==> config.mk <==
export PLATFORM = asap7
export DESIGN_NAME = uart_byte_tx
export DESIGN_NICKNAME = d
export VERILOG_FILES = /design/src/rtl/uart_byte_tx.sv
export SDC_FILE = /design/constraint.sdc
export NUM_CORES = 1
export LEC_CHECK = 0
export ABC_AREA = 1
export BUFFER_PORTS_ARGS = -buffer_cell BUFx2_ASAP7_75t_R
export CAP_MARGIN = 15
export CORE_AREA = 1 1 7.1 8.8
export CORNER = BC
export DETAILED_ROUTE_END_ITERATION = 12
export DIE_AREA = 0 0 8.1 9.8
export GPL_TIMING_DRIVEN = 0
export PLACE_DENSITY = 0.85
export SYNTH_ARGS = -nofsm -noshare
export SYNTH_HDL_FRONTEND = slang
export SYNTH_SLANG_ARGS = --single-unit
==> constraint.sdc <==
# times in ps, capacitances in fF
create_clock -name clk -period 250 [get_ports clk]
set_input_delay 37.5 -clock clk [delete_from_list [all_inputs] [get_ports clk]]
set_output_delay 37.5 -clock clk [all_outputs]
set_load 1 [all_outputs]
==> src/rtl/uart_byte_tx.sv <==
// Byte-level 8N1/8N2 UART transmitter: one byte per send handshake, LSB first.
// Ports: clk, reset (sync, active-high), txdata[7:0], send -> txdone, busy, tx.
module uart_byte_tx #(
  parameter int CLKS_PER_BIT = 5208,
  parameter int STOP_BITS    = 1
) (
  input  logic       clk,
  input  logic       reset,
  input  logic [7:0] txdata,
  input  logic       send,
  output logic       txdone,
  output logic       busy,
  output logic       tx
);

  localparam int CNT_WIDTH = $clog2(CLKS_PER_BIT);
  localparam logic [CNT_WIDTH-1:0] CNT_LAST =
    CNT_WIDTH'(CLKS_PER_BIT - 1);
  localparam logic [2:0] STOP_LAST = 3'(STOP_BITS - 1);

  typedef enum logic [1:0] {
    IDLE,
    START,
    DATA,
    STOP
  } state_t;

  state_t               r_state, w_state;
  logic [CNT_WIDTH-1:0] r_cnt, w_cnt;
  logic [2:0]           r_idx, w_idx;
  logic [7:0]           r_shift, w_shift;
  logic                 r_tx, w_tx;
  logic                 r_busy, w_busy;
  logic                 r_txdone, w_txdone;
  logic                 w_last;

  always_comb begin
    w_state  = r_state;
    w_cnt    = r_cnt;
    w_idx    = r_idx;
    w_shift  = r_shift;
    w_txdone = 1'b0;
    w_last   = (r_cnt == CNT_LAST);
    unique case (r_state)
      IDLE: begin
        if (send) begin
          w_state = START;
          w_shift = txdata;
          w_cnt   = '0;
          w_idx   = '0;
        end
      end
      START: begin
        if (w_last) begin
          w_state = DATA;
          w_cnt   = '0;
          w_idx   = '0;
        end else begin
          w_cnt = r_cnt + 1'b1;
        end
      end
      DATA: begin
        if (w_last) begin
          w_cnt = '0;
          if (r_idx == 3'd7) begin
            w_state = STOP;
            w_idx   = '0;
          end else begin
            w_idx = r_idx + 3'd1;
          end
        end else begin
          w_cnt = r_cnt + 1'b1;
        end
      end
      STOP: begin
        // r_idx counts stop bits here so 8N2 reuses the same counter.
        if (w_last) begin
          w_cnt = '0;
          if (r_idx == STOP_LAST) begin
            w_state  = IDLE;
            w_idx    = '0;
            w_txdone = 1'b1;
          end else begin
            w_idx = r_idx + 3'd1;
          end
        end else begin
          w_cnt = r_cnt + 1'b1;
        end
      end
      default: w_state = IDLE;
    endcase

    // Line level is derived from the next state so tx stays registered.
    unique case (w_state)
      START:   w_tx = 1'b0;
      DATA:    w_tx = w_shift[w_idx];
      default: w_tx = 1'b1;
    endcase
    w_busy = (w_state != IDLE);
  end

  always_ff @(posedge clk) begin
    if (reset) begin
      r_state  <= IDLE;
      r_cnt    <= '0;
      r_idx    <= '0;
      r_shift  <= '0;
      r_tx     <= 1'b1;
      r_busy   <= 1'b0;
      r_txdone <= 1'b0;
    end else begin
      r_state  <= w_state;
      r_cnt    <= w_cnt;
      r_idx    <= w_idx;
      r_shift  <= w_shift;
      r_tx     <= w_tx;
      r_busy   <= w_busy;
      r_txdone <= w_txdone;
    end
  end

  assign tx     = r_tx;
  assign busy   = r_busy;
  assign txdone = r_txdone;

endmodule

==> metrics, run 1 <==
result of the run=completed; Slew headroom=82.1%; drc violations=0; count of endpoints failing hold in the final timing report=0; pin count of the biggest net entering global routing=11; first drt pass iteration count=2; area inside the core boundary=45.7 µm²; Layout Utilization=65.2%; fillers=233; max frequency=4.29 GHz; mean instance size in the synthesized netlist=0.126 µm²; pre-CTS WS=16.1 ps; Max-cap violations=0; I/O Buffers=12; cts-stage hold buffer count=0; Synth-to-Final Area Change=11.4%; worst ir drop on vdd=2180 µV; # H-tree levels=2; clock root buffer master=BUFx2; gr ovfl total=0; combined area of all synthesized cells=26.8 µm²; Die Footprint=79.4 µm²; Placed Instances=280; synth unique cells=34; post-CTS clock slew at the launch and capture registers of the worst setup and hold paths=20 ps; total area of sequential cells=8.46 µm²; WL/cell=1.46 µm; cell with the biggest individual delay on the critical path=DFFHQNx1; CTS Buf Count=5; floorplan row count=28; worst endpoint data arrival time=261 ps; share of the yosys chip area belonging to registers=31.6%; Worst Max-Slew Pin Slew=57.3 ps; slack of the worst reg-to-reg path=17 ps; launch point of the worst hold path=reset; maximum root-to-sink buffer count=2; share of power burned in combinational logic=15.3%; Worst Hold Margin=18.0 ps; clock latency at the later pin of the worst-skew pair=37 ps; Placer Congestion=0.485; count of synthesis-stage warnings from yosys=1; crit path kind=register to register; cell repeated most along the worst path=NOR2x2; hold path endpoint=r_cnt[4]; net total in the final layout=242; first-pass GRT wire length=718 µm; power per unit of standard cell area=11400 mW/mm²; I/O pin count=14; net switching power figure=0.0956 mW; critical path startpoint category=register; final critical-path required period=233 ps; Period Utilization, post-route=93.3%; endpoint required time on the critical path=278 ps; Reg2Reg Depth=11; die width=8.10 µm; Non-Filler Cell Area, Final=29.8 µm²; buffer count from post-CTS setup fixing=0; DP Wirelength=330 µm; Iteration-0 DRC Markers=15; number of routed nets with antenna violations=0; Lkg Pwr=16.7 nW; setup violators final=0; cell count of the worst hold path=2; antenna cells=0; share of total power in sequential cells=54.7%; post-route insts no fill=287; final count of pins violating max slew=0; final wirelength=418 µm; area taken by multi-input logic gates=16.1 µm²; number of global-route vias before repair=1691; total of cells resized after clock tree synthesis=0; Clock Skews=2.62 ps; RSZ-0062 raised after global routing=false; cell-internal power=0.243 mW; largest stage delay on the critical path=62 ps; initial standard-cell utilization of the core=58.5%; Via density=6.10; flip-flop and latch count after synthesis=29; setup TNS after final layout=0 ps; Clk network pwr share=30.0%; path category of the worst min-delay check=primary input to register; Cell Area, Placed=29.3 µm²; Reg2Reg Capture Point=tx; Vert. Die Dim=9.80 µm; GR Util All Layers=7.14%; critical-path cell list=NOR2x2 > NAND3x2 > NOR2x2 > NOR2x2 > INVx3 > AND3x1 > NOR2x1 > INVx1 > AOI21x1 > OAI21x1 > NAND2x2; largest fanout on the critical path=7; Post-Synthesis Net Count=223; TritonCTS clock tree=built; post-layout worst setup margin=16.8 ps; endpoint class of the critical path=register; clk sink count=29; post-layout total power=0.338 mW; fraction of final layout cells sized beyond drive strength 1=30.3%; worst reg2reg path startpoint=r_cnt[0]; post-synthesis cell count=212; switching part of the total=28.2%; DR vias=1752
## power by group through the flow
stage          clock (mW)  sequential, mW  combinational (mW)
2_1_floorplan           0           0.192              0.0423
3_3_place_gp            0           0.192              0.0515
3_5_place_dp            0           0.192              0.0518
4_1_cts             0.101           0.185              0.0520
5_1_grt             0.107           0.185              0.0539
6_report            0.102           0.185              0.0516
## synthesized netlist by cell type (all sizes together)
cell type | n | area [µm²]
OA22 | 1 | 0.146
OAI22 | 1 | 0.146
OA211 | 4 | 0.467
OR4 | 1 | 0.102
AOI211 | 6 | 1.05
AND3 | 7 | 0.612
AOI221 | 1 | 0.204
NAND2 | 20 | 2.16
OAI21 | 9 | 1.05
AND4 | 2 | 0.219
BUF | 6 | 0.569
NAND3 | 2 | 0.452
DFFHQN | 29 | 8.46
AOI21 | 14 | 1.63
INV | 30 | 1.60
AO21 | 16 | 1.41
OR5 | 1 | 0.117
OA21 | 5 | 0.510
AO32 | 3 | 0.350
NOR2 | 44 | 4.14
AND2 | 7 | 0.612
NOR3 | 3 | 0.744
## state kept, by name (all words and copies together) (netlist names)
name,count
r_cnt,13
r_shift,8
r_idx,3
r_state,2
busy,1
tx,1
txdone,1
## critical path, delay by kind of cell, from the launching register on
family	cells	cell delay, ps
flops	1	62
compound gates	2	21
simple gates	7	117
buf+inv	2	21
## area by class of cell
class / instances / area share [%]
buffer: 6 / 1.91
inverter: 30 / 5.38
sequential: 29 / 28.4
tap: 56 / 5.48
clock buffer: 7 / 1.86
multi-input combinational: 147 / 54.1
timing repair buffer: 12 / 2.93
## logic make-up after synthesis
group / count (synthesis) / synth area share, %
AO/OA/AOI/OAI: 60 / 26.0
buffers and inverters: 36 / 8.12
flip-flops: 29 / 31.6
AND/OR/NAND/NOR: 87 / 34.2
## per-layer routing
layer	share of wire, %	vias up	GRT usage [%]	wire [µm]
M7	0	-	0	0
M6	0	0	0	0
M5	3.6	0	3.15	15
M4	5.3	18	2.28	22
M3	56	57	15.5	235
M2	35	943	13.7	145
M1	-	734	-	-
## cell usage in the layout, fill, tap and decap left out, types with 7 or more instances in the layout
cell type and n:
INVx1 19, BUFx2 21, OAI21x1 9, AOI21x1 14, AND2x2 7, AND3x1 7, NAND2x2 7, AO21x1 15
DFFHQNx1 29, NAND2x1 13, NOR2x1 39
## how the worst max path moves through the flow
| stage | depth (start not counted) | start | slack, ps | end |
|---|---|---|---|---|
| 4_1_cts | 11 | r_cnt[0] | 17 | tx |
| 6_report | 11 | r_cnt[0] | 17 | tx |
| 2_1_floorplan | 9 | r_cnt[0] | 28 | tx |
| 3_3_place_gp | 11 | r_cnt[0] | 18 | tx |
| 3_5_place_dp | 11 | r_cnt[0] | 16 | tx |
| 5_1_grt | 11 | r_cnt[1] | 7 | r_cnt[12] |
Power figures use the tool's default switching activity.
==> run 2: changes to the inputs <==
Settings changed: PLACE_DENSITY 0.85 to 0.84.
==> run 2 against run 1 <==
Worst hold slack got worse by 0.36 ps. Clock power up 34%. Maximum frequency is 1.1% lower. Highest routed layer unchanged. Die area stayed put. Final cell count up 0.35%. Sequential power hardly changed. Non-clock buffer count did not move. Critical path depth unchanged. Largest power group unchanged.
==> metrics, run 2 (synthesis gave the netlist of run 1 again) <==
result of the run=completed; Worst Max-Slew Pin Slew=57.3 ps (+0.0782 ps); Lkg Pwr=16.9 nW (+1.6%); critical-path cell list=NOR3x2 > NAND2x2 > NOR2x1 > NAND2x1 > NOR2x1 > NAND2x1 > INVx2 > NAND2x1 > OAI21x1 > AO21x1 > AOI21x1; clock root buffer master=BUFx2; post-layout worst setup margin=14.3 ps (-2.58 ps); first drt pass iteration count=2 (unchanged); endpoint class of the critical path=register; total of cells resized after clock tree synthesis=0 (unchanged); post-layout total power=0.373 mW (+10%); I/O pin count=14 (unchanged); fraction of final layout cells sized beyond drive strength 1=30.6% (+0.30 points); area inside the core boundary=45.7 µm² (unchanged); Reg2Reg Capture Point=r_cnt[12]; pre-CTS WS=17.3 ps (+1.21 ps); Placer Congestion=0.488 (+0.60%); floorplan row count=28 (unchanged); power per unit of standard cell area=12400 mW/mm² (+9.3%); launch point of the worst hold path=reset; slack of the worst reg-to-reg path=14 ps (-3 ps); DP Wirelength=329 µm (-0.12%); Slew headroom=82.1% (about the same); flip-flop count of the largest register after layout=13 (unchanged); setup TNS after final layout=0 ps (unchanged); Layout Utilization=65.8% (+0.61 points); largest reg by FF count=r_cnt; setup violators final=0 (unchanged); crit path kind=register to register; final wirelength=421 µm (+0.72%); number of global-route vias before repair=1742 (+3.0%); fillers=272 (+17%); first-pass GRT wire length=735 µm (+2.4%); Worst Hold Margin=17.7 ps (-0.365 ps); final count of pins violating max slew=0 (unchanged); antenna cells=0 (unchanged); # H-tree levels=2 (unchanged); cell with the biggest individual delay on the critical path=DFFHQNx1; RSZ-0062 raised after global routing=false; post-CTS clock slew at the launch and capture registers of the worst setup and hold paths=22 ps (+2 ps); TritonCTS clock tree=built; Max-cap violations=0 (unchanged); net total in the final layout=242 (unchanged); max frequency=4.24 GHz (-1.1%); maximum root-to-sink buffer count=2 (unchanged); die width=8.10 µm (unchanged); GR Util All Layers=7.28% (+0.14 points); Period Utilization, post-route=94.3% (+1.0 points); Vert. Die Dim=9.80 µm (unchanged); Iteration-0 DRC Markers=37 (+22); buffer count from post-CTS setup fixing=0 (unchanged); Clock Skews=3.16 ps (+0.540 ps); endpoint required time on the critical path=276 ps (-3 ps); cell count of the worst hold path=2 (unchanged); worst ir drop on vdd=2240 µV (+3.0%); gr ovfl total=0 (unchanged); Reg2Reg Depth=11 (unchanged); registers with the most flip-flops=r_cnt (13), r_shift (8), r_idx (3); largest stage delay on the critical path=61 ps (about the same); worst endpoint data arrival time=261 ps (about the same); worst reg2reg path startpoint=r_cnt[1]; critical path startpoint category=register; cell repeated most along the worst path=NAND2x1; drc violations=0 (unchanged); path category of the worst min-delay check=primary input to register; pin count of the biggest net entering global routing=11 (unchanged); number of routed nets with antenna violations=0 (unchanged); hold path endpoint=r_cnt[4]; clock latency at the later pin of the worst-skew pair=37 ps (about the same); DR vias=1749 (-0.17%); final critical-path required period=236 ps (+2.58 ps); Die Footprint=79.4 µm² (unchanged); Synth-to-Final Area Change=12.5%; cts-stage hold buffer count=0 (unchanged); clk sink count=29 (unchanged); commonest non-fill, non-tap cells in the layout=NOR2x1 (39), DFFHQNx1 (29), BUFx2 (20); initial standard-cell utilization of the core=58.5% (unchanged); CTS Buf Count=5 (unchanged); I/O Buffers=12 (unchanged); count of endpoints failing hold in the final timing report=0 (unchanged); largest fanout on the critical path=4 (-3); WL/cell=1.46 µm (+0.37%); Via density=6.07 (-0.52%); most common cell after layout, fill and taps aside=NOR2x1
==> run 2: stage by stage <==
stage	cell area, µm²	cells
3_5_place_dp	29.3	280
4_1_cts	30.1	288
3_3_place_gp	29.3	280
5_1_grt	30.1	288
2_1_floorplan	26.8	212
6_report	30.1	288
==> run 2: worst max-delay path: cells and delay by family, from the launching register on <==
kind                   cells  cell delay (ps)
AOI/OAI and AO/OA          3               35
buffers and inverters      1                9
and+or+nand+nor            7              116
DFF                        1               61
==> run 2: area by class of cell <==
class	count	area [µm²]	area share, %
inverters	30	1.60	5.33
plain buffers	6	0.569	1.89
flip-flops and latches	29	8.46	28.1
clock buffers	8	0.831	2.76
repair buffers	12	0.875	2.91
well taps	56	1.63	5.43
multi-input cells	147	16.1	53.6
==> run 2: worst max-delay path by stage <==
stage / start / to
CTS: r_cnt[1] / r_cnt[12]
detailed placement: r_cnt[0] / tx
global route: r_cnt[1] / r_cnt[12]
global placement: r_cnt[0] / tx
finish: r_cnt[1] / r_cnt[12]
floorplan: r_cnt[0] / tx
==> run 2: metal layers <==
layer,wire length (µm),global-route usage [%],up-vias
M1,-,-,735
M2,144,13.2,951
M3,237,16.3,47
M4,23,2.38,16
M5,17,3.31,0
M6,0,0,0
M7,0,0,-
==> run 2: report_power, final <==
group	internal (mW)	switching, mW
registers	0.181	0.00452
clock network	0.0728	0.0640
logic	0.0206	0.0309
==> run 3: changes to the inputs <==
Settings changed: CORE_AREA 1 1 7.1 8.8 to 1 1 7.8 8, DIE_AREA 0 0 8.1 9.8 to 0 0 8.8 9, PLACE_DENSITY 0.84 to 0.85.
==> run 3 against run 2 <==
Sequential share of layout area grew 0.096 points. Wire length is 1.2% higher. Via count rose by 3.2%. First-iteration DRC count is 35% lower. Global-route usage rose by 0.21 points. Register-to-register slack better by 3 ps. Critical path type unchanged. Critical endpoint unchanged.
==> metrics, run 3 (synthesis gave the netlist of run 1 again) <==
antenna cells=0 (unchanged); setup TNS after final layout=0 ps (unchanged); GR Util All Layers=7.49% (+0.21 points); post-CTS clock slew at the launch and capture registers of the worst setup and hold paths=20 ps (-2 ps); maximum root-to-sink buffer count=2 (unchanged); worst ir drop on vdd=3350 µV (+50%); DR vias=1805 (+3.2%); endpoint required time on the critical path=277 ps (about the same); Synth-to-Final Area Change=12.1%; fraction of final layout cells sized beyond drive strength 1=30.6% (unchanged); Die Footprint=79.2 µm² (-0.23%); commonest non-fill, non-tap cells in the layout=NOR2x1 (39), DFFHQNx1 (29), BUFx2 (21); Placer Congestion=0.484 (-0.86%); result of the run=completed; I/O Buffers=12 (unchanged); critical path startpoint category=register; Max-cap violations=0 (unchanged); pre-CTS WS=16.9 ps (-0.484 ps); final count of pins violating max slew=0 (unchanged); slack of the worst reg-to-reg path=17 ps (+3 ps); path category of the worst min-delay check=primary input to register; Iteration-0 DRC Markers=24 (-35%); drc violations=0 (unchanged); destination of the critical timing path=r_cnt[12]; largest fanout on the critical path=4 (unchanged); final wirelength=426 µm (+1.2%); floorplan row count=25 (-11%); final critical-path required period=233 ps (-2.56 ps); pin count of the biggest net entering global routing=11 (unchanged); registers with the most flip-flops=r_cnt (13), r_shift (8), r_idx (3); WL/cell=1.51 µm (+3.3%); max frequency=4.29 GHz (+1.1%); worst reg2reg path startpoint=r_cnt[1]; initial standard-cell utilization of the core=58.7% (+0.21 points); number of global-route vias before repair=1717 (-1.4%); detailed-routed wire length on M3=210 µm (-11%); first-pass GRT wire length=739 µm (+0.54%); net total in the final layout=242 (unchanged); most common cell after layout, fill and taps aside=NOR2x1; first drt pass iteration count=3 (+1); # H-tree levels=2 (unchanged); area inside the core boundary=45.6 µm² (-0.35%); Worst Hold Margin=17.8 ps (+0.122 ps); clock root buffer master=BUFx2; Clock Skews=2.99 ps (-0.176 ps); Period Utilization, post-route=93.3% (-1.0 points); setup violators final=0 (unchanged); worst endpoint data arrival time=260 ps (about the same); Non-Filler Cell Area, Final=30.0 µm² (-0.34%); fillers=249 (-8.5%); wire length on M2=168 µm (+17%); buffer count from post-CTS setup fixing=0 (unchanged); cts-stage hold buffer count=0 (unchanged); I/O pin count=14 (unchanged); DP Wirelength=327 µm (-0.61%); RSZ-0062 raised after global routing=false; gr ovfl total=0 (unchanged); Reg2Reg Capture Point=r_cnt[12]; Worst Max-Slew Pin Slew=56.7 ps (-0.592 ps); crit path kind=register to register; clk sink count=29 (unchanged); count of endpoints failing hold in the final timing report=0 (unchanged); clock latency at the later pin of the worst-skew pair=37 ps (about the same); endpoint class of the critical path=register; Cell Area, Placed=29.1 µm² (-0.60%); sum of M4 wire segment lengths after detailed routing=35 µm (+52%); power per unit of standard cell area=12800 mW/mm² (+3.5%); number of routed nets with antenna violations=0 (unchanged); die width=8.80 µm (+8.6%); TritonCTS clock tree=built; Lkg Pwr=17.0 nW (+0.58%); total of cells resized after clock tree synthesis=0 (unchanged); Slew headroom=82.3% (+0.18 points); Layout Utilization=65.8% (about the same); Vert. Die Dim=9 µm (-8.2%); Reg2Reg Depth=11 (unchanged); startpoint of the worst setup timing path=r_cnt[1]; flip-flop count of the largest register after layout=13 (unchanged); Via density=6.40 (+5.4%); CTS Buf Count=5 (unchanged); post-layout worst setup margin=16.8 ps (+2.56 ps); largest reg by FF count=r_cnt
==> run 3: per-stage QoR <==
step	total power [mW]	std cells
floorplan	0.234	212
global placement	0.243	274
detailed placement	0.244	274
CTS	0.387	282
global route	0.396	282
finish	0.385	282
==> run 3: worst max-delay path: stages, from the launching register on <==
cell	delay [ps]
DFFHQNx1	61
NOR3x2	23
NAND2x2	14
NOR2x1	14
NAND2x1	18
NOR2x1	15
NAND2x1	18
INVx2	9
NAND2x1	13
OAI21x1	9
AO21x1	18
AOI21x1	9
==> run 3: how the worst min path moves through the flow <==
stage | startpoint | slack, ps | to | depth (start not counted)
2_1_floorplan | r_shift[0] | 44 | r_shift[0] | 2
3_3_place_gp | r_shift[0] | 45 | r_shift[0] | 2
3_5_place_dp | r_shift[7] | 46 | r_shift[7] | 2
4_1_cts | reset | 18 | r_cnt[4] | 2
5_1_grt | reset | 16 | r_cnt[4] | 2
6_report | reset | 18 | r_cnt[4] | 2
==> run 3: cell type report <==
class / instances / area (µm²) / share of cell area [%]
clock buffer: 8 / 0.904 / 3.01
sequential: 29 / 8.46 / 28.2
inverter: 30 / 1.60 / 5.35
tap: 50 / 1.46 / 4.86
multi-input combinational: 147 / 16.1 / 53.8
buffer: 6 / 0.569 / 1.90
timing repair buffer: 12 / 0.875 / 2.92
==> run 3: power by group <==
group / switching (mW) / internal (mW) / total (mW)
registers: 0.00449 / 0.181 / 0.185
logic: 0.0312 / 0.0206 / 0.0518
clock network: 0.0626 / 0.0855 / 0.148
total: 0.0983 / 0.287 / 0.385
==> run 3: layer usage <==
metal | part of all wire (%) | global-route usage [%] | vias to the layer above
M7 | 0 | 0 | -
M6 | 0 | 0 | 0
M5 | 2.6 | 2.31 | 0
M4 | 8.2 | 2.97 | 12
M3 | 49 | 15.3 | 78
M2 | 39 | 15.8 | 980
M1 | - | - | 735
